Note: the PDK is modified. The flow below ran on ASAP7 with modified .lib files, in which the cells' delays, pin capacitances and power were randomly rescaled. The results are therefore not those of the original ASAP7. The other PDK files (.lef, .gds, wire RC) are unchanged.

### config.mk
export PLATFORM = asap7
export DESIGN_NAME = dmem_bus_ctrl
export DESIGN_NICKNAME = d
export VERILOG_FILES = /design/src/rtl/lsu_pkg.sv /design/src/rtl/dmem_bus_ctrl.sv
export SDC_FILE = /design/constraint.sdc
export NUM_CORES = 1
export LEC_CHECK = 0
export ABC_AREA = 1
export BUFFER_PORTS_ARGS = -buffer_cell BUFx2_ASAP7_75t_R
export CELL_PAD_IN_SITES_DETAIL_PLACEMENT = 1
export CELL_PAD_IN_SITES_GLOBAL_PLACEMENT = 1
export CORE_ASPECT_RATIO = 0.8
export CORE_UTILIZATION = 36
export CORNER = TC
export CTS_BUF_LIST = BUFx8_ASAP7_75t_R BUFx16f_ASAP7_75t_R
export CTS_CLUSTER_DIAMETER = 20
export CTS_CLUSTER_SIZE = 20
export DETAILED_ROUTE_END_ITERATION = 8
export PLACE_DENSITY_LB_ADDON = 0.1
export SETUP_SLACK_MARGIN = 40.0
export SLEW_MARGIN = 20
export SYNTH_ARGS = -nofsm -noshare
export SYNTH_HDL_FRONTEND = slang
export SYNTH_SLANG_ARGS = --single-unit
export TC_NLDM_LIB_FILES = /design/modified/asap7sc7p5t_AO_RVT_TT_nldm_211120.lib /design/modified/asap7sc7p5t_INVBUF_RVT_TT_nldm_220122.lib /design/modified/asap7sc7p5t_OA_RVT_TT_nldm_211120.lib /design/modified/asap7sc7p5t_SIMPLE_RVT_TT_nldm_211120.lib /design/modified/asap7sc7p5t_SEQ_RVT_TT_nldm_220123.lib
### constraint.sdc
# times in ps, capacitances in fF
create_clock -name clk -period 380 [get_ports clk]
set_clock_uncertainty 10 [all_clocks]
set_input_delay 19 -clock clk [delete_from_list [all_inputs] [get_ports clk]]
set_output_delay 19 -clock clk [all_outputs]
set_load 2 [all_outputs]
### src/rtl/lsu_pkg.sv
// Shared load/store-unit definitions: bus controller state encoding and default constants.
package lsu_pkg;

    typedef enum logic [1:0] {
        ST_IDLE = 2'd0,
        ST_REQ  = 2'd1,
        ST_WAIT = 2'd2,
        ST_DONE = 2'd3
    } state_e;

    localparam int          DMEM_TIMEOUT_DEF = 255;
    localparam logic [3:0]  BE_NONE          = 4'b0000;

endpackage

### src/rtl/dmem_bus_ctrl.sv
// Data-memory bus controller: turns MEM-stage load/store requests into a req/gnt/rvalid
// bus handshake, freezes the pipeline while the access is in flight and aborts on timeout.
module dmem_bus_ctrl
    import lsu_pkg::*;
#(
    parameter int TIMEOUT = DMEM_TIMEOUT_DEF
) (
    input  logic        clk,
    input  logic        rst_n,
    input  logic        mem_read,
    input  logic        mem_write,
    input  logic [31:0] addr,
    input  logic [31:0] be_wd,
    input  logic [3:0]  byte_enable,
    output logic [31:0] r_d,
    output logic        stall,
    output logic        fault,
    output logic        bus_req,
    output logic        bus_we,
    output logic [31:0] bus_addr,
    output logic [31:0] bus_wdata,
    output logic [3:0]  bus_be,
    input  logic        bus_gnt,
    input  logic        bus_rvalid,
    input  logic [31:0] bus_rdata
);

    localparam logic [7:0] CNT_LAST = 8'(TIMEOUT - 1);

    state_e      state_q, state_d;
    logic [7:0]  cnt_q, cnt_d;
    logic        we_q, we_d;
    logic [31:0] addr_q, addr_d;
    logic [31:0] wdata_q, wdata_d;
    logic [3:0]  be_q, be_d;
    logic [31:0] r_d_q, r_d_d;
    logic        fault_c;
    logic        acc;
    logic        be_ok;
    logic        cnt_hit;

    assign acc     = mem_read | mem_write;
    assign be_ok   = (byte_enable != BE_NONE);
    assign cnt_hit = (cnt_q == CNT_LAST);

    always_ff @(posedge clk or negedge rst_n) begin
        if (!rst_n) begin
            state_q <= ST_IDLE;
            cnt_q   <= 8'd0;
            we_q    <= 1'b0;
            addr_q  <= 32'd0;
            wdata_q <= 32'd0;
            be_q    <= 4'd0;
            r_d_q   <= 32'd0;
        end else begin
            state_q <= state_d;
            cnt_q   <= cnt_d;
            we_q    <= we_d;
            addr_q  <= addr_d;
            wdata_q <= wdata_d;
            be_q    <= be_d;
            r_d_q   <= r_d_d;
        end
    end

    always_comb begin
        state_d = state_q;
        cnt_d   = cnt_q;
        we_d    = we_q;
        addr_d  = addr_q;
        wdata_d = wdata_q;
        be_d    = be_q;
        r_d_d   = r_d_q;
        fault_c = 1'b0;

        case (state_q)
            ST_IDLE: begin
                if (acc && be_ok) begin
                    // A simultaneous read+write request is issued as a store.
                    addr_d  = {addr[31:2], 2'b00};
                    wdata_d = be_wd;
                    be_d    = byte_enable;
                    we_d    = mem_write;
                    cnt_d   = 8'd0;
                    state_d = ST_REQ;
                end else if (acc) begin
                    fault_c = 1'b1;
                end
            end
            ST_REQ: begin
                cnt_d = cnt_q + 8'd1;
                // Completion is checked before the timeout so it always wins a tie.
                if (bus_gnt && we_q) begin
                    state_d = ST_DONE;
                end else if (bus_gnt && bus_rvalid) begin
                    r_d_d   = bus_rdata;
                    state_d = ST_DONE;
                end else if (cnt_hit) begin
                    fault_c = 1'b1;
                    r_d_d   = 32'd0;
                    state_d = ST_DONE;
                end else if (bus_gnt) begin
                    state_d = ST_WAIT;
                end
            end
            ST_WAIT: begin
                cnt_d = cnt_q + 8'd1;
                if (bus_rvalid) begin
                    r_d_d   = bus_rdata;
                    state_d = ST_DONE;
                end else if (cnt_hit) begin
                    fault_c = 1'b1;
                    r_d_d   = 32'd0;
                    state_d = ST_DONE;
                end
            end
            ST_DONE: begin
                state_d = ST_IDLE;
            end
            default: begin
                state_d = ST_IDLE;
            end
        endcase
    end

    assign bus_req   = (state_q == ST_REQ);
    assign bus_we    = we_q;
    assign bus_addr  = addr_q;
    assign bus_wdata = wdata_q;
    assign bus_be    = be_q;
    assign r_d       = r_d_q;
    assign stall     = acc & be_ok & (state_q != ST_DONE);
    assign fault     = rst_n & fault_c;

endmodule

### asap7_excerpts/config.mk
# From asap7/config.mk (excerpt)
# A value set with ?= is a default, which the design's own settings replace.
export DONT_USE_CELLS          = *x1p*_ASAP7* *xp*_ASAP7*
export DONT_USE_CELLS          += SDF* ICG*
export PLACE_DENSITY ?= 0.60
export MIN_ROUTING_LAYER       ?= M2
export MIN_CLK_ROUTING_LAYER   ?= M4
export MAX_ROUTING_LAYER       ?= M7
### asap7_excerpts/tech.lef
# From asap7/lef/asap7_tech_1x_201209.lef (excerpt)
LAYER M1
  TYPE ROUTING ;
  DIRECTION VERTICAL ;
  PITCH 0.036 ;
  WIDTH 0.018 ;
END M1
LAYER M2
  TYPE ROUTING ;
  DIRECTION HORIZONTAL ;
  WIDTH 0.018 ;
  PITCH 0.045 0.036 ;
END M2
LAYER M3
  TYPE ROUTING ;
  DIRECTION VERTICAL ;
  PITCH 0.036 ;
  WIDTH 0.018 ;
END M3
LAYER M4
  TYPE ROUTING ;
  DIRECTION HORIZONTAL ;
  PITCH 0.048 ;
  WIDTH 0.024 ;
END M4
LAYER M5
  TYPE ROUTING ;
  DIRECTION VERTICAL ;
  PITCH 0.048 ;
  WIDTH 0.024 ;
END M5
LAYER M6
  TYPE ROUTING ;
  DIRECTION HORIZONTAL ;
  PITCH 0.064 ;
  WIDTH 0.032 ;
END M6
LAYER M7
  TYPE ROUTING ;
  DIRECTION VERTICAL ;
  PITCH 0.064 ;
  WIDTH 0.032 ;
  TYPE ROUTING ;
  DIRECTION VERTICAL ;
END M7
# From asap7/lef/asap7sc7p5t_28_R_1x_220121a.lef (excerpt)
SITE asap7sc7p5t
  CLASS CORE ;
  SIZE 0.054 BY 0.270 ;
END asap7sc7p5t
### asap7_excerpts/setRC.tcl
# From asap7/setRC.tcl (excerpt)
# Resistance in kohm and capacitance in fF, per um of wire. Final timing uses extracted values instead.
set_layer_rc -layer M2 -resistance 4.62311E-02 -capacitance 1.84542E-01
set_layer_rc -layer M3 -resistance 3.63251E-02 -capacitance 1.53955E-01
set_layer_rc -layer M4 -resistance 2.03083E-02 -capacitance 1.89434E-01
set_layer_rc -layer M5 -resistance 1.93005E-02 -capacitance 1.71593E-01
set_layer_rc -layer M6 -resistance 1.18619E-02 -capacitance 1.76146E-01
set_layer_rc -layer M7 -resistance 1.25311E-02 -capacitance 1.47030E-01
set_wire_rc -signal -resistance 3.23151E-02 -capacitance 1.73323E-01
set_wire_rc -clock -resistance 5.13971E-02 -capacitance 1.44549E-01
### asap7_excerpts/modified/cells.lib
/* Modified .lib (not the original ASAP7 values) */
/* An excerpt, not the whole library; the values are the modified ones that the flow read. It holds,
   for a selection of cell families, the type with the most total area after synthesis (run 1). It
   also covers part of the worst setup path after layout (run 1). Delay tables are given for some
   arcs of that path, cut to the rows and columns near its slews and loads. Further tables are
   examples, with their first few index points only. Units and nominal conditions, the same in each
   file, are given once. Everything else is left out. */
/* /design/modified/asap7sc7p5t_AO_RVT_TT_nldm_211120.lib (modified) */
library (asap7sc7p5t_AO_RVT_TT_nldm_211120) {
  delay_model : table_lookup;
  capacitive_load_unit (1,ff);
  leakage_power_unit : "1pW";
  time_unit : "1ps";
  voltage_unit : "1V";
  nom_voltage : 0.7;
  lu_table_template (delay_template_7x7_x1) {
    variable_1 : input_net_transition;
    variable_2 : total_output_net_capacitance;
  }
  cell (AO21x1_ASAP7_75t_R) {
    area : 0.08748;
    leakage_power () {
      value : 88.5731;
    }
    pin (Y) {
      direction : output;
      function : "(A1 * A2) + (B)";
    }
    pin (A1) {
      direction : input;
      capacitance : 0.594947;
    }
    pin (A2) {
      direction : input;
      capacitance : 0.609921;
    }
    pin (B) {
      direction : input;
      capacitance : 0.610689;
    }
  }
  cell (AOI21x1_ASAP7_75t_R) {
    area : 0.11664;
    pin (Y) {
      direction : output;
      function : "(!A1 * !B) + (!A2 * !B)";
      timing () {
        related_pin : "A2";
        timing_sense : negative_unate;
        timing_type : combinational;
        cell_fall (delay_template_7x7_x1) {
          index_1 ("10, 20");
          index_2 ("0.36, 0.72, 1.44, 2.88");
          values ( \
            "8.69692, 9.92701, 12.2531, 16.8155", \
            "10.6517, 12.0614, 14.6975, 19.4709" \
          );
        }
      }
    }
    pin (A1) {
      direction : input;
      capacitance : 1.1904;
    }
    pin (A2) {
      direction : input;
      capacitance : 1.03072;
    }
    pin (B) {
      direction : input;
      capacitance : 1.21378;
    }
  }
}
/* /design/modified/asap7sc7p5t_INVBUF_RVT_TT_nldm_220122.lib (modified) */
library (asap7sc7p5t_INVBUF_RVT_TT_nldm_211120) {
  lu_table_template (delay_template_7x7_x1) {
    variable_1 : input_net_transition;
    variable_2 : total_output_net_capacitance;
  }
  power_lut_template (power_template_7x7_x1) {
    variable_1 : input_transition_time;
    variable_2 : total_output_net_capacitance;
  }
  cell (BUFx12f_ASAP7_75t_R) {
    area : 0.26244;
    leakage_power () {
      value : 384.716;
    }
    pin (Y) {
      direction : output;
      function : "A";
    }
    pin (A) {
      direction : input;
      capacitance : 2.90517;
    }
  }
  cell (BUFx3_ASAP7_75t_R) {
    area : 0.08748;
    pin (Y) {
      direction : output;
      function : "A";
      timing () {
        related_pin : "A";
        timing_sense : positive_unate;
        timing_type : combinational;
        cell_fall (delay_template_7x7_x1) {
          index_1 ("10, 20");
          index_2 ("1.44, 2.88");
          values ( \
            "28.5993, 32.0836", \
            "34.3551, 37.8088" \
          );
        }
      }
    }
    pin (A) {
      direction : input;
      capacitance : 0.780692;
    }
  }
  cell (INVx1_ASAP7_75t_R) {
    area : 0.04374;
    leakage_power () {
      value : 49.624;
    }
    pin (Y) {
      direction : output;
      function : "!A";
      timing () {
        related_pin : "A";
        timing_sense : negative_unate;
        timing_type : combinational;
        cell_rise (delay_template_7x7_x1) {
          index_1 ("5, 10");
          index_2 ("0.72, 1.44");
          values ( \
            "6.49272, 9.25077", \
            "8.1774, 10.9189" \
          );
        }
      }
      internal_power () {
        related_pin : "A";
        rise_power (power_template_7x7_x1) {
          index_1 ("5, 10, 20");
          index_2 ("0.72, 1.44, 2.88");
          values ( \
            "0.145891, 0.149708, 0.152287", \
            "0.139484, 0.143086, 0.144188", \
            "0.137238, 0.139514, 0.14404" \
          );
        }
      }
    }
    pin (A) {
      direction : input;
      capacitance : 0.867899;
    }
  }
}
/* /design/modified/asap7sc7p5t_OA_RVT_TT_nldm_211120.lib (modified) */
library (asap7sc7p5t_OA_RVT_TT_nldm_211120) {
  lu_table_template (delay_template_7x7_x1) {
    variable_1 : input_net_transition;
    variable_2 : total_output_net_capacitance;
  }
  cell (OAI21x1_ASAP7_75t_R) {
    area : 0.11664;
    leakage_power () {
      value : 119.072;
    }
    pin (Y) {
      direction : output;
      function : "(!A1 * !A2) + (!B)";
      timing () {
        related_pin : "A1";
        timing_sense : negative_unate;
        timing_type : combinational;
        cell_rise (delay_template_7x7_x1) {
          index_1 ("5, 10");
          index_2 ("0.72, 1.44");
          values ( \
            "12.1913, 15.5541", \
            "13.9813, 17.3779" \
          );
        }
      }
    }
    pin (A1) {
      direction : input;
      capacitance : 1.44612;
    }
    pin (A2) {
      direction : input;
      capacitance : 1.23825;
    }
    pin (B) {
      direction : input;
      capacitance : 1.6259;
    }
  }
}
/* /design/modified/asap7sc7p5t_SIMPLE_RVT_TT_nldm_211120.lib (modified) */
library (asap7sc7p5t_SIMPLE_RVT_TT_nldm_211120) {
  lu_table_template (delay_template_7x7_x1) {
    variable_1 : input_net_transition;
    variable_2 : total_output_net_capacitance;
  }
  power_lut_template (power_template_7x7_x1) {
    variable_1 : input_transition_time;
    variable_2 : total_output_net_capacitance;
  }
  cell (AND3x1_ASAP7_75t_R) {
    area : 0.08748;
    leakage_power () {
      value : 74.5624;
    }
    pin (Y) {
      direction : output;
      function : "(A * B * C)";
      timing () {
        related_pin : "A";
        timing_sense : positive_unate;
        timing_type : combinational;
        cell_rise (delay_template_7x7_x1) {
          index_1 ("5, 10");
          index_2 ("0.72, 1.44, 2.88");
          values ( \
            "24.0935, 28.2542, 35.3696", \
            "25.5189, 29.7316, 36.7653" \
          );
        }
      }
      internal_power () {
        related_pin : "C";
        rise_power (power_template_7x7_x1) {
          index_1 ("5, 10, 20");
          index_2 ("0.72, 1.44");
          values ( \
            "0.0999958, 0.104358", \
            "0.0967075, 0.10087", \
            "0.0918598, 0.095636" \
          );
        }
      }
    }
    pin (A) {
      direction : input;
      capacitance : 0.631038;
    }
    pin (B) {
      direction : input;
      capacitance : 0.591726;
    }
    pin (C) {
      direction : input;
      capacitance : 0.59095;
    }
  }
  cell (NAND2x1_ASAP7_75t_R) {
    area : 0.08748;
    leakage_power () {
      value : 46.5301;
    }
    pin (Y) {
      direction : output;
      function : "(!A) + (!B)";
    }
    pin (A) {
      direction : input;
      capacitance : 1.21793;
    }
    pin (B) {
      direction : input;
      capacitance : 1.21811;
    }
  }
  cell (NAND2x2_ASAP7_75t_R) {
    area : 0.1458;
    pin (Y) {
      direction : output;
      function : "(!A) + (!B)";
      timing () {
        related_pin : "B";
        timing_sense : negative_unate;
        timing_type : combinational;
        cell_rise (delay_template_7x7_x1) {
          index_1 ("10, 20, 40");
          index_2 ("1.44, 2.88, 5.76");
          values ( \
            "12.9717, 16.8156, 24.2202", \
            "16.948, 21.3183, 28.7298", \
            "22.6615, 28.5345, 37.9034" \
          );
        }
      }
    }
    pin (A) {
      direction : input;
      capacitance : 2.36412;
    }
    pin (B) {
      direction : input;
      capacitance : 2.50861;
    }
  }
  cell (NOR2x1_ASAP7_75t_R) {
    area : 0.08748;
    leakage_power () {
      value : 71.3946;
    }
    pin (Y) {
      direction : output;
      function : "(!A * !B)";
      timing () {
        related_pin : "A";
        timing_sense : negative_unate;
        timing_type : combinational;
        cell_rise (delay_template_7x7_x1) {
          index_1 ("5, 10");
          index_2 ("0.72, 1.44, 2.88");
          values ( \
            "11.0154, 14.3454, 20.9054", \
            "12.8, 16.1562, 22.7504" \
          );
        }
      }
    }
    pin (A) {
      direction : input;
      capacitance : 1.4019;
    }
    pin (B) {
      direction : input;
      capacitance : 1.42405;
    }
  }
  cell (OR2x2_ASAP7_75t_R) {
    area : 0.08748;
    leakage_power () {
      value : 154.692;
    }
    pin (Y) {
      direction : output;
      function : "(A) + (B)";
      timing () {
        related_pin : "A";
        timing_sense : positive_unate;
        timing_type : combinational;
        cell_rise (delay_template_7x7_x1) {
          index_1 ("20, 40");
          index_2 ("1.44, 2.88");
          values ( \
            "32.9458, 37.6101", \
            "41.1798, 45.8967" \
          );
        }
      }
    }
    pin (A) {
      direction : input;
      capacitance : 0.724605;
    }
    pin (B) {
      direction : input;
      capacitance : 0.744693;
    }
  }
  cell (TIEHIx1_ASAP7_75t_R) {
    area : 0.04374;
    leakage_power () {
      value : 0.482258;
    }
    pin (H) {
      direction : output;
      function : "1";
    }
  }
  cell (XOR2x2_ASAP7_75t_R) {
    area : 0.16038;
    leakage_power () {
      value : 114.862;
    }
    pin (Y) {
      direction : output;
      function : "(A * !B) + (!A * B)";
      timing () {
        related_pin : "A";
        timing_sense : positive_unate;
        timing_type : combinational;
        when : "!B";
        cell_rise (delay_template_7x7_x1) {
          index_1 ("5, 10");
          index_2 ("1.44, 2.88");
          values ( \
            "33.1482, 38.7699", \
            "34.884, 40.502" \
          );
        }
      }
    }
    pin (A) {
      direction : input;
      capacitance : 1.07738;
    }
    pin (B) {
      direction : input;
      capacitance : 1.13728;
    }
  }
}
/* /design/modified/asap7sc7p5t_SEQ_RVT_TT_nldm_220123.lib (modified) */
library (asap7sc7p5t_SEQ_RVT_TT_nldm_220123) {
  lu_table_template (delay_template_7x7) {
    variable_1 : input_net_transition;
    variable_2 : total_output_net_capacitance;
  }
  power_lut_template (passive_power_template_7x1) {
    variable_1 : input_transition_time;
  }
  cell (DFFASRHQNx1_ASAP7_75t_R) {
    area : 0.37908;
    leakage_power () {
      value : 242.386;
    }
    pin (QN) {
      direction : output;
      function : "IQN";
      timing () {
        related_pin : "CLK";
        timing_sense : non_unate;
        timing_type : rising_edge;
        cell_fall (delay_template_7x7) {
          index_1 ("20, 40");
          index_2 ("2.88, 5.76, 11.52");
          values ( \
            "121.474, 144.039, 180.363", \
            "130.996, 153.568, 189.917" \
          );
        }
      }
    }
    pin (CLK) {
      direction : input;
      capacitance : 0.453641;
      internal_power () {
        when : "(!D * !RESETN * !SETN * !QN)";
        rise_power (passive_power_template_7x1) {
          index_1 ("5, 10, 20");
          values ( \
            "0.19759, 0.19544, 0.191829" \
          );
        }
      }
    }
    pin (D) {
      direction : input;
      capacitance : 0.550445;
    }
    pin (RESETN) {
      direction : input;
      capacitance : 0.724994;
    }
    pin (SETN) {
      direction : input;
      capacitance : 1.05786;
    }
    ff (IQN,IQNN) {
      clear : "!SETN";
      clocked_on : "CLK";
      next_state : "!D";
      preset : "!RESETN";
    }
  }
}
The following results are with the modified .lib, not the original.
; ---- Cells and area after synthesis (run 1), for the excerpt's cell types
[synth_cell_usage]
columns = cell_type, count, area_um2
row1 = DFFASRHQNx1, 109, 41.320
row2 = AND3x1, 70, 6.124
row3 = INVx1, 113, 4.943
row4 = AO21x1, 52, 4.549
row5 = OAI21x1, 36, 4.199
row6 = NAND2x1, 45, 3.937
row7 = BUFx12f, 9, 2.362
row8 = NOR2x1, 12, 1.050
row9 = AOI21x1, 8, 0.933
row10 = NAND2x2, 3, 0.437
row11 = XOR2x2, 2, 0.321
row12 = BUFx3, 2, 0.175
row13 = OR2x2, 1, 0.087
row14 = TIEHIx1, 1, 0.044
row15 = other types (17), 68, 6.911
row16 = total, 531, 77.391

; ---- Slew, load and delay along the final worst setup path (run 1)
; Loads are pin plus wire capacitance. Wire resistance can move a delay away from a plain table lookup.
[layout_launch]
path_type = register -> output
launch_clk_at_ps = 94.2
[layout_arcs]
columns = cell_type, arc, edge_in_out, input_wire_delay_ps, in_slew_ps, fanout, output_load_fF, cell_delay_ps
row1 = DFFASRHQNx1, CLK to QN, rise to fall, 0.0, 29.3, 2, 4.01, 134.5
row2 = BUFx6f, A to Y, fall to fall, 0.4, 79.0, 4, 9.84, 63.2
row3 = NAND2x2, B to Y, fall to rise, 0.9, 29.8, 2, 1.60, 20.3
row4 = OR2x2, A to Y, rise to rise, 0.1, 20.8, 1, 0.87, 31.4
row5 = AO21x1, A1 to Y, rise to rise, 0.1, 12.9, 1, 1.26, 23.1
row6 = AOI21x1, A2 to Y, rise to fall, 0.1, 17.5, 1, 0.84, 11.9
row7 = BUFx3, A to Y, fall to fall, 0.1, 15.2, 1, 2.72, 34.4
[layout_capture]
t_arrival_ps = 415.4
required_time_ps = 351.0
path_slack_ps = -64.4

The following results are with the modified .lib, not the original.
==> metrics.md, run 1 <==
| Metric | Value |
|---|---|
| Die height | 15.1 um |
| Crit path time final | about 440 ps |
| IO Port Bufs | 205 |
| Leak | 0.0622 uW |
| Worst hold stages | 5 |
| R2r startpoint | state_q[0] |
| Yosys warns | 1 |
| Crit path launch type | flip-flop |
| H-Tree Depth | 3 |
| Reg2Reg Setup Slack | -63 ps |
| Synth area leaders | DFFASRHQNx1 (53%), AND3x1 (7.9%), INVx1 (6.4%), AO21x1 (5.9%), OAI21x1 (5.4%) |
| Final Worst Setup Slack | -64.4 ps |
| Longest Clk Path Bufs | 2 |
| Final Hold Viols | 0 |
| Largest net degree at the start of global routing | 59 |
| Crit path cell chain | BUFx6f -> NAND2x2 -> OR2x2 -> AO21x1 -> AOI21x1 -> BUFx3 |
| R2R cell count | 9 |
| Crit-path max FO | 4 |
| Crit. End Element | output pin |
| DP Worst Slack | -40.2 ps |
| Synth cell count leaders | INVx1 (113), DFFASRHQNx1 (109), AND3x1 (70), AO21x1 (52), NAND2x1 (45) |
| # rows | 48 |
| Die area | 278 sq um |
| Clk root buf | BUFx8 |
| Post-synthesis cell count | 531 |
| Largest stage delay, worst path | 135 ps |
| Vias/cell | 6.05 |
| First-pass DRT Iterations | 3 |
| Endpoints failing setup | 112 |
| Mapped cell area | 77.4 sq um |
| Final Slew Violations | 0 |
| Post-DRT Antenna Nets | 0 |
| Worst relative slew slack | roughly half |
| IO Count | 210 |
| Grt ovf | 0 |
| Post-synthesis average cell area | 0.146 sq um |
| WP data required | 351 ps |
| DR WL/cell | between 2 and 2.5 um |
| DRC Markers | 0 |
| Finished Cell Area | 129 sq um |
| FFs w/ async S/R, synth | 100% |
| Die W | 18.4 um |
| Yosys top cell area share | between 50% and 60% |
| Later-pin clock latency in the skew report | roughly 98 ps |
| Core ar. | 212 sq um |
| Worst slew pin tran | 155 ps |
| 1st-iter DRT viols | approximately 100 |
| Status | complete, but fails checks |
| RePlAce Congestion | around 0.54 |
| Vias in the first global route | between 7,000 and 8,000 |
| Failing checks | negative setup slack |
| Top delay family on crit path | flip-flops |
| Final WL | 2670 um |
| Buf+Inv Stages, Crit Path | 2 |
| Slowest CP cell | DFFASRHQNx1 |
| Post-synthesis register bit count | ~110 |
| Library cells used by synthesis | 31 |
| Max-cap violations | 0 |
| Synth Flop Type | DFFASRHQNx1 |
| Final nets | 1,266 |
| WS Path Type | flip-flop to output pin |
| PD cells | 15,600 nW/um^2 |
| Fmax | 2250 MHz |
| Area of placed instances | 98.9 sq um |
| Global-route wire length before repair | 3780 um |
| Clock-pin transition on the worst setup and hold timing paths | 35 ps |
| Vias | 7,612 |
| WP data arrival | 415 ps |
| TritonCTS clock tree | built |
| Hpwl dp | 1450 um |
| Hold WC Path Type | input port to flip-flop |
| RSZ-0062 raised after global routing | yes |
| VDD IR-drop max | 5.62 mV |
| Initial core utilization | a little over a third |
| P&R area growth vs syn | 66.9% |
| Final Cycle Share | 117% |
| All-Layer GR Usage | a little over a tenth |
| Hold_sp | be_wd[11] |
| Total CTS buffers | 9 |
| Share of layout cells above drive strength 1 | 52.5% |
| Worst Hold End | bus_wdata[11] |
| Most frequent cell after synthesis | INVx1 |
| Register area share after synthesis | approximately 53% |
| Area leader, netlist | DFFASRHQNx1 |
| Critical R2R Capture | cnt_q[7] |
| CTS sink cnt | 109 |
| Ant diodes | 0 |
layer usage:
| metal | routed length, um | track usage, % | vias up | share of wire, % |
|---|---|---|---|---|
| M3 | 1380 | 22.7 | 527 | 52 |
| M1 | - | - | 2793 | - |
| M4 | 237 | 3.12 | 147 | 8.9 |
| M2 | 931 | 23.3 | 4145 | 35 |
| M6 | 0 | 0 | 0 | 0 |
| M7 | 0 | 0 | - | 0 |
| M5 | 124 | 3.26 | 0 | 4.6 |
cells in the final DEF, fill, tap and decap left out, drive strengths merged:
master,instances
AND4,1
AO21,72
AND3,70
OR2,1
INV,126
AOI21,8
OA21,4
AO31,1
OR3,1
OAI21,36
NOR2,16
AOI211,1
AND2,7
BUF,546
TIEHI,109
TIELO,2
AO22,1
DFFASRHQN,109
NAND2,48
XOR2,2
AOI22,2
flip-flops by register name, indices dropped and copies added, names as in the netlist:
name and count:
cnt_q 8, state_q 2, bus_be 4, bus_wdata 32
bus_we 1, bus_addr 30, r_d 32
per-stage QoR:
step / total power, uW / utilization (%) / setup TNS [ps] / hold slack (ps) / std cells
after floorplan: 1250 / - / -1490 / -26.6 / 640
after global placement: 1460 / 46.6 / -1739 / 47.1 / 937
after detailed placement: 1480 / 46.6 / -2089 / 47.8 / 937
after CTS: 1900 / 57.2 / -2912 / -27.1 / 1176
after global routing: 2090 / 60.9 / -6334 / -1.13 / 1259
final: 2010 / 60.9 / -5089 / 0.0924 / 1259
final cells by class:
cell class / count / area [sq um]
Fill cell: 1708 / 82.9
Timing Repair Buffer: 537 / 45.5
Sequential cell: 109 / 41.3
Multi-Input combinational cell: 271 / 27.0
Inverter: 119 / 5.51
Tie cell: 111 / 4.86
Tap cell: 96 / 2.80
Clock buffer: 9 / 1.57
Clock inverter: 5 / 0.365
Timing Repair inverter: 2 / 0.160
how the worst max path moves through the flow:
| stage | from | end | slack (ps) | cells past startpoint |
|---|---|---|---|---|
| 2_1_floorplan | cnt_q[4] | r_d[0] | -33 | 7 |
| 3_3_place_gp | state_q[1] | cnt_q[3] | -34 | 7 |
| 3_5_place_dp | state_q[1] | cnt_q[3] | -40 | 7 |
| 4_1_cts | state_q[1] | fault | -73 | 6 |
| 5_1_grt | state_q[1] | fault | -81 | 6 |
| 6_report | state_q[1] | fault | -64 | 6 |
cells by family after synthesis:
logic type	count (synthesis)	share of synthesized area [%]
buf+inv	152	12.8
simple gates	141	16.6
compound gates	125	16.7
flops	109	53.4
xor+xnor	2	0.414
other cells	2	0.113
worst min-delay path: cells and delay by family:
family                 cells  cell delay, ps
AO/OA/AOI/OAI              1              20
buffers and inverters      3              85
AND/OR/NAND/NOR            1              18
power breakdown:
| part | internal [uW] | switching, uW |
|---|---|---|
| Sequential | 413 | 103 |
| Combinational | 623 | 679 |
| Clock | 75.5 | 121 |
| Total | 1110 | 902 |
timing repair:
item	in CTS	in global routing
hold endpoints to repair	209	70
pin swaps	6	6
hold buffers	197	70
cloned	20	3
setup buffers	8	10
gates resized for setup	74	20
setup endpoints to repair	113	113
No activity file was read; power rests on OpenSTA's default activity.
==> inputs of run 2 (changes only) <==
--- a/config.mk
+++ b/config.mk
@@ -16,7 +16,7 @@
 export CTS_CLUSTER_DIAMETER = 20
 export CTS_CLUSTER_SIZE = 20
 export DETAILED_ROUTE_END_ITERATION = 8
-export PLACE_DENSITY_LB_ADDON = 0.1
+export PLACE_DENSITY_LB_ADDON = 0.3
 export SETUP_SLACK_MARGIN = 40.0
 export SLEW_MARGIN = 20
 export SYNTH_ARGS = -nofsm -noshare
The following results are with the modified .lib, not the original.
==> run 2 against run 1 <==
  * The run still ends with negative setup slack unresolved
  * Cell area up 0.47%
  * Wire length up 2.2%
  * Highest routed layer unchanged
  * Largest power group unchanged
  * Non-clock buffer count up 9
==> metrics.md, run 2 (synthesis results as in run 1) <==
| Metric | Value |
|---|---|
| Status | complete, but fails checks |
| Failing checks | negative setup slack |
| Final WL | 2730 um (+2.2%) |
| Finished Cell Area | 130 sq um (+0.47%) |
| Sequential Power Share | 26.4% (+0.8 points) |
| Area of placed instances | 99.1 sq um (+0.28%) |
| Clock-pin transition on the worst setup and hold timing paths | 31 ps (-4 ps) |
| Crit. End Element | flip-flop |
| Critical R2R Capture | r_d[15] |
| Worst hold stages | 5 (unchanged) |
| Crit path time final | 467 ps (+22.9 ps) |
| PD cells | 15,100 nW/um^2 (-3.0%) |
| M4 GRT Util | 2.91% (-0.21 points) |
| Later-pin clock latency in the skew report | 96 ps (-2 ps) |
| Worst Hold End | bus_addr[9] |
| Post-DRT Antenna Nets | 0 (unchanged) |
| P_int | 1080 uW (-2.4%) |
| Largest net degree at the start of global routing | 110 (+86%) |
| Share of layout cells above drive strength 1 | 52.6% (+0.068 points) |
| Hold WC Path Type | input port to flip-flop |
| Longest Clk Path Bufs | 2 (unchanged) |
| Endpoints failing setup | 112 (unchanged) |
| Hold_sp | addr[9] |
| Leak | 0.0622 uW (about the same) |
| VDD IR-drop max | 6.26 mV (+11%) |
| Fin Setup TNS | -6635 ps (-1546 ps) |
| Final Non-Filler Cells | 1,267 (+0.64%) |
| Net switching power | 877 uW (-2.8%) |
| Switching share of power | 44.7% (-0.12 points) |
| DRC Markers | 0 (unchanged) |
| IO Port Bufs | 205 (unchanged) |
| Final Cycle Share | 123% (+6.0 points) |
| Reg2Reg Setup Slack | -87 ps (-24 ps) |
| Most frequent cells in the layout | BUFx2 (480), INVx1 (115), DFFASRHQNx1 (109), TIEHIx1 (109), AND3x1 (70) |
| Max-cap violations | 0 (unchanged) |
| First-pass DRT Iterations | 4 (+1) |
| RePlAce Congestion | 0.542 (+0.46%) |
| Worst relative slew slack | 71.3% (+20 points) |
| Die area | 278 sq um (unchanged) |
| Hpwl dp | 1450 um (-0.20%) |
| 1st-iter DRT viols | 127 (+25%) |
| Total power | 1960 uW (-2.6%) |
| M2 usage | 20.7% (-2.6 points) |
| Grt ovf | 0 (unchanged) |
| Vias/cell | 6.00 (-0.84%) |
| Ant diodes | 0 (unchanged) |
| R2R cell count | 8 (-1) |
| Inst Count DP | 934 (-0.32%) |
| Global-route wire length before repair | 3730 um (-1.3%) |
| Most Used Layer, Global Route | M3 |
| All-Layer GR Usage | 10.5% (-0.26 points) |
| Final Worst Setup Slack | -87.3 ps (-22.9 ps) |
| Total CTS buffers | 9 (unchanged) |
| Vias | 7,596 (-0.21%) |
| WS Path Type | flip-flop to flip-flop |
| WP data required | 433 ps (+82 ps) |
| RSZ-0062 raised after global routing | yes |
| CTS sink cnt | 109 (unchanged) |
| Footprint of the multi-input gates | 26.7 sq um (-1.2%) |
| Final nets | 1,272 (+0.47%) |
| TritonCTS clock tree | built |
| Register area | 41.3 sq um (unchanged) |
| Core ar. | 212 sq um (unchanged) |
| P&R area growth vs syn | 67.7% |
| IO Count | 210 (unchanged) |
| H-Tree Depth | 3 (unchanged) |
| Crit path launch type | flip-flop |
| Crit-path max FO | 8 (+4) |
| Vias in the first global route | 7,275 (+1.2%) |
| DP Worst Slack | -42.1 ps (-1.92 ps) |
| Die height | 15.1 um (unchanged) |
| Combinational share of power | 61.1% (-3.5 points) |
| Fmax | 2140 MHz (-4.9%) |
| Clk root buf | BUFx8 |
| Initial core utilization | 36.5% (unchanged) |
| Final Slew Violations | 0 (unchanged) |
| Worst slew pin tran | 91.9 ps (-63.0 ps) |
| Die W | 18.4 um (unchanged) |
| Clock network fraction of total power | 12.5% (+2.8 points) |
| # rows | 48 (unchanged) |
| M3 usage | 23.1% (+0.41 points) |
| # fillers | 1,689 (-1.1%) |
| WP data arrival | 520 ps (+105 ps) |
| DR WL/cell | 2.16 um (+1.5%) |
| Final Hold Viols | 0 (unchanged) |
| Most common cell after layout, fill and taps aside | BUFx2 |
| R2r startpoint | state_q[1] |
## run 2: cell types whose count changed in the layout (fill, tap and decap cells not counted), moves of 2 or more
cell     change
BUFx12f     -13
BUFx6f       +5
INVx1        +2
INVx3        -4
BUFx16f      +3
BUFx2       +12
BUFx24       +4
## run 2: metal layers
metal	routed length [um]	vias to the layer above
M7	0	-
M6	0	0
M5	159	0
M4	234	155
M3	1500	537
M2	841	4099
M1	-	2805
## run 2: power by group through the flow
stage	clock (uW)	combinational, uW	sequential, uW
2_1_floorplan	0	736	512
3_3_place_gp	0	943	519
3_5_place_dp	0	956	524
4_1_cts	248	1110	515
5_1_grt	257	1250	526
6_report	245	1200	518
## run 2: worst max-delay path, cell delays in order, from the launching register on
cell	delay (ps)
DFFASRHQNx1	134
BUFx6f	60
BUFx6f	39
INVx4	12
NOR2x2	14
AO21x1	37
OA21x2	48
BUFx6f	56
OAI21x1	20
## run 2: area by class of cell
class                           count  share of cell area [%]
Multi-Input combinational cell    269                    20.6
Tap cell                           96                    2.16
Timing Repair inverter              1                  0.0786
Clock inverter                      4                   0.202
Inverter                          119                    4.17
Clock buffer                       12                    1.95
Sequential cell                   109                    31.8
Tie cell                          111                    3.74
Timing Repair Buffer              546                    35.3
## run 2: stage by stage
| step | util [%] | hold slack [ps] |
|---|---|---|
| CTS | 57.1 | -54.7 |
| finish | 61.2 | 1.45 |
| global placement | 46.8 | 47.3 |
| floorplan | - | -26.6 |
| detailed placement | 46.8 | 48.0 |
| global route | 61.2 | -3.09 |
## run 2: worst max-delay path by stage
stage | from | slack (ps) | endpoint
finish | state_q[1] | -87 | r_d[15]
global route | state_q[1] | -100 | fault
CTS | state_q[1] | -89 | fault
detailed placement | state_q[1] | -42 | cnt_q[5]
global placement | state_q[1] | -34 | cnt_q[3]
floorplan | cnt_q[4] | -33 | r_d[0]
## run 2: timing repair
item | in CTS | in global routing
setup buffers | 13 | 8
endpoints found under the setup margin | 112 | 113
cloned | 12 | 1
hold buffers | 196 | 85
pin swaps | 10 | 10
endpoints found under the hold margin | 209 | 87
==> inputs of run 3 (changes only) <==
--- a/config.mk
+++ b/config.mk
@@ -10,7 +10,7 @@
 export CELL_PAD_IN_SITES_DETAIL_PLACEMENT = 1
 export CELL_PAD_IN_SITES_GLOBAL_PLACEMENT = 1
 export CORE_ASPECT_RATIO = 0.8
-export CORE_UTILIZATION = 36
+export CORE_UTILIZATION = 40
 export CORNER = TC
 export CTS_BUF_LIST = BUFx8_ASAP7_75t_R BUFx16f_ASAP7_75t_R
 export CTS_CLUSTER_DIAMETER = 20
==> constraint.sdc (replaced) <==
# times in ps, capacitances in fF
create_clock -name clk -period 437 [get_ports clk]
set_clock_uncertainty 10 [all_clocks]
set_input_delay 21.85 -clock clk [delete_from_list [all_inputs] [get_ports clk]]
set_output_delay 21.85 -clock clk [all_outputs]
set_load 2 [all_outputs]
The following results are with the modified .lib, not the original.
==> run 3 against run 2 <==
  * The run ends with negative hold slack, negative setup slack unresolved
  * Global-route usage is 0.73 points higher
  * Largest power group unchanged
  * Core utilization increased by 5.2 points
  * Power down 14%
  * Register-to-register slack improved by 100 ps
  * Combinational power shrank 14%
==> metrics.md, run 3 (synthesis results as in run 1) <==
| Metric | Value |
|---|---|
| Die height | 14.4 um (-4.5%) |
| Vias in the first global route | 7,021 (-3.5%) |
| Largest net degree at the start of global routing | 87 (-21%) |
| Critical R2R Capture | r_d[20] |
| R2R cell count | 7 (-1) |
| VDD IR-drop max | 4.57 mV (-27%) |
| Reg2Reg Setup Slack | 13 ps (+100 ps) |
| Status | complete, but fails checks |
| H-Tree Depth | 3 (unchanged) |
| Final nets | 1,229 (-3.4%) |
| Most frequent cells in the layout | BUFx2 (439), INVx1 (114), DFFASRHQNx1 (109), TIEHIx1 (109), AND3x1 (70) |
| CTS sink cnt | 109 (unchanged) |
| TritonCTS clock tree | built |
| IO Port Bufs | 205 (unchanged) |
| Crit-path max FO | 2 (-6) |
| Initial core utilization | 41.1% (+4.6 points) |
| Core ar. | 188 sq um (-11%) |
| WP data required | 405 ps (-28 ps) |
| Clock-pin transition on the worst setup and hold timing paths | 33 ps (+2 ps) |
| Final WL | 2920 um (+6.8%) |
| Fmax | ~2200 MHz |
| PD cells | 13,500 nW/um^2 (-10%) |
| Endpoints failing setup | 1 (-99%) |
| Die W | 17.6 um (-4.6%) |
| Later-pin clock latency in the skew report | 97 ps (about the same) |
| RePlAce Congestion | 0.550 (+1.5%) |
| Share of layout cells above drive strength 1 | 50.7% (-1.9 points) |
| Final Worst Setup Slack | -9.15 ps (+78.2 ps) |
| Total power | 1690 uW (-14%) |
| # rows | 45 (-6.3%) |
| Worst hold slack | -0.686 ps (-2.13 ps) |
| Fin util | 66.4% (+5.2 points) |
| Crit. End Element | output pin |
| WS Path Type | flip-flop to output pin |
| RSZ-0062 raised after global routing | yes |
| Max-cap violations | 0 (unchanged) |
| IO Count | 210 (unchanged) |
| Global-route wire length before repair | 3650 um (-2.1%) |
| Final Hold Viols | 2 (+2) |
| Worst relative slew slack | 48.5% (-23 points) |
| Final Cycle Share | 102% |
| R2r startpoint | state_q[0] |
| Total CTS buffers | 9 (unchanged) |
| Crit path launch type | flip-flop |
| Hold WC Path Type | input port to flip-flop |
| Grt ovf | 0 (unchanged) |
| Failing checks | negative hold slack, negative setup slack |
| Clk root buf | BUFx8 |
| Hpwl dp | 1420 um (-2.4%) |
| Crit path time final | 446 ps |
| DR WL/cell | 2.39 um (+11%) |
| All-Layer GR Usage | 11.2% (+0.73 points) |
| WP data arrival | 414 ps (-106 ps) |
| Post-DRT Antenna Nets | 0 (unchanged) |
| Worst slew pin tran | 165 ps (+73.0 ps) |
| P&R area growth vs syn | 61.7% |
| Vias | 7,601 (+0.066%) |
| First-pass DRT Iterations | 4 (unchanged) |
| Final Slew Violations | 0 (unchanged) |
| Hold_sp | bus_rdata[12] |
| Leak | 0.0594 uW (-4.5%) |
| Vias/cell | 6.24 (+4.1%) |
| Most common cell after layout, fill and taps aside | BUFx2 |
| Ant diodes | 0 (unchanged) |
| # fillers | 1,548 (-8.3%) |
| Die area | 253 sq um (-8.8%) |
| DRC Markers | 0 (unchanged) |
| 1st-iter DRT viols | 137 (+7.9%) |
| Worst Hold End | r_d[12] |
| Worst hold stages | 5 (unchanged) |
| Longest Clk Path Bufs | 2 (unchanged) |
-- run 3: cell count changes in the layout (fill, tap and decap cells not counted), sizes merged --
cell     delta
BUF        -43
CKINVDC     +1
INV         -1
-- run 3: timing repair --
| item | CTS | global route |
|---|---|---|
| resized for setup | 14 | 60 |
| setup buffers | 13 | 18 |
| hold buffers | 191 | 47 |
| setup endpoints to repair | 84 | 93 |
| pin swaps | 5 | 59 |
| endpoints found under the hold margin | 126 | 47 |
| cloned | 3 | 11 |
-- run 3: worst max-delay path: stages (launching register included) --
cell         delay [ps]
DFFASRHQNx1         126
INVx2                22
NOR2x1               24
NAND2x1              37
NOR2x1               26
INVx1                14
AO21x1               20
AOI21x1              12
BUFx3                35
-- run 3: worst max path at each step --
stage / start / end / cells after the start
2_1_floorplan: cnt_q[4] / r_d[0] / 7
3_3_place_gp: cnt_q[0] / r_d[31] / 7
3_5_place_dp: cnt_q[0] / r_d[25] / 7
4_1_cts: cnt_q[0] / fault / 8
5_1_grt: cnt_q[0] / fault / 8
6_report: cnt_q[0] / fault / 8
-- run 3: final cells by class --
class / count / area [sq um] / area share [%]
tie: 111 / 4.86 / 3.88
tap: 90 / 2.62 / 2.10
clock inverter: 5 / 0.598 / 0.478
timing repair buffer: 504 / 41.5 / 33.2
sequential: 109 / 41.3 / 33.0
multi-input combinational: 269 / 26.6 / 21.2
inverter: 119 / 5.45 / 4.36
clock buffer: 11 / 2.22 / 1.77
-- run 3: stage by stage --
stage | setup TNS [ps] | worst slack, ps | std cells | area [sq um]
after floorplan | 0 | 24.4 | 640 | 82.2
after global placement | 0 | 28.4 | 917 | 97.1
after detailed placement | 0 | 24.6 | 917 | 97.1
after CTS | 0 | 3.33 | 1140 | 116
after global routing | -23.7 | -23.7 | 1218 | 125
final | -9.15 | -9.15 | 1218 | 125
-- run 3: per-layer routing --
metal | part of all wire, % | up-vias | wire (um) | GRT usage (%)
M1 | - | 2719 | - | -
M2 | 30 | 4124 | 869 | 21.9
M3 | 54 | 600 | 1590 | 25.2
M4 | 10 | 158 | 296 | 3.28
M5 | 5.6 | 0 | 164 | 3.97
M6 | 0 | 0 | 0 | 0
M7 | 0 | - | 0 | 0
-- run 3: power breakdown --
| part | internal (uW) | switching (uW) | total, uW |
|---|---|---|---|
| logic | 465 | 568 | 1030 |
| clock network | 92.8 | 114 | 207 |
| registers | 359 | 94.4 | 453 |
| total | 917 | 777 | 1690 |
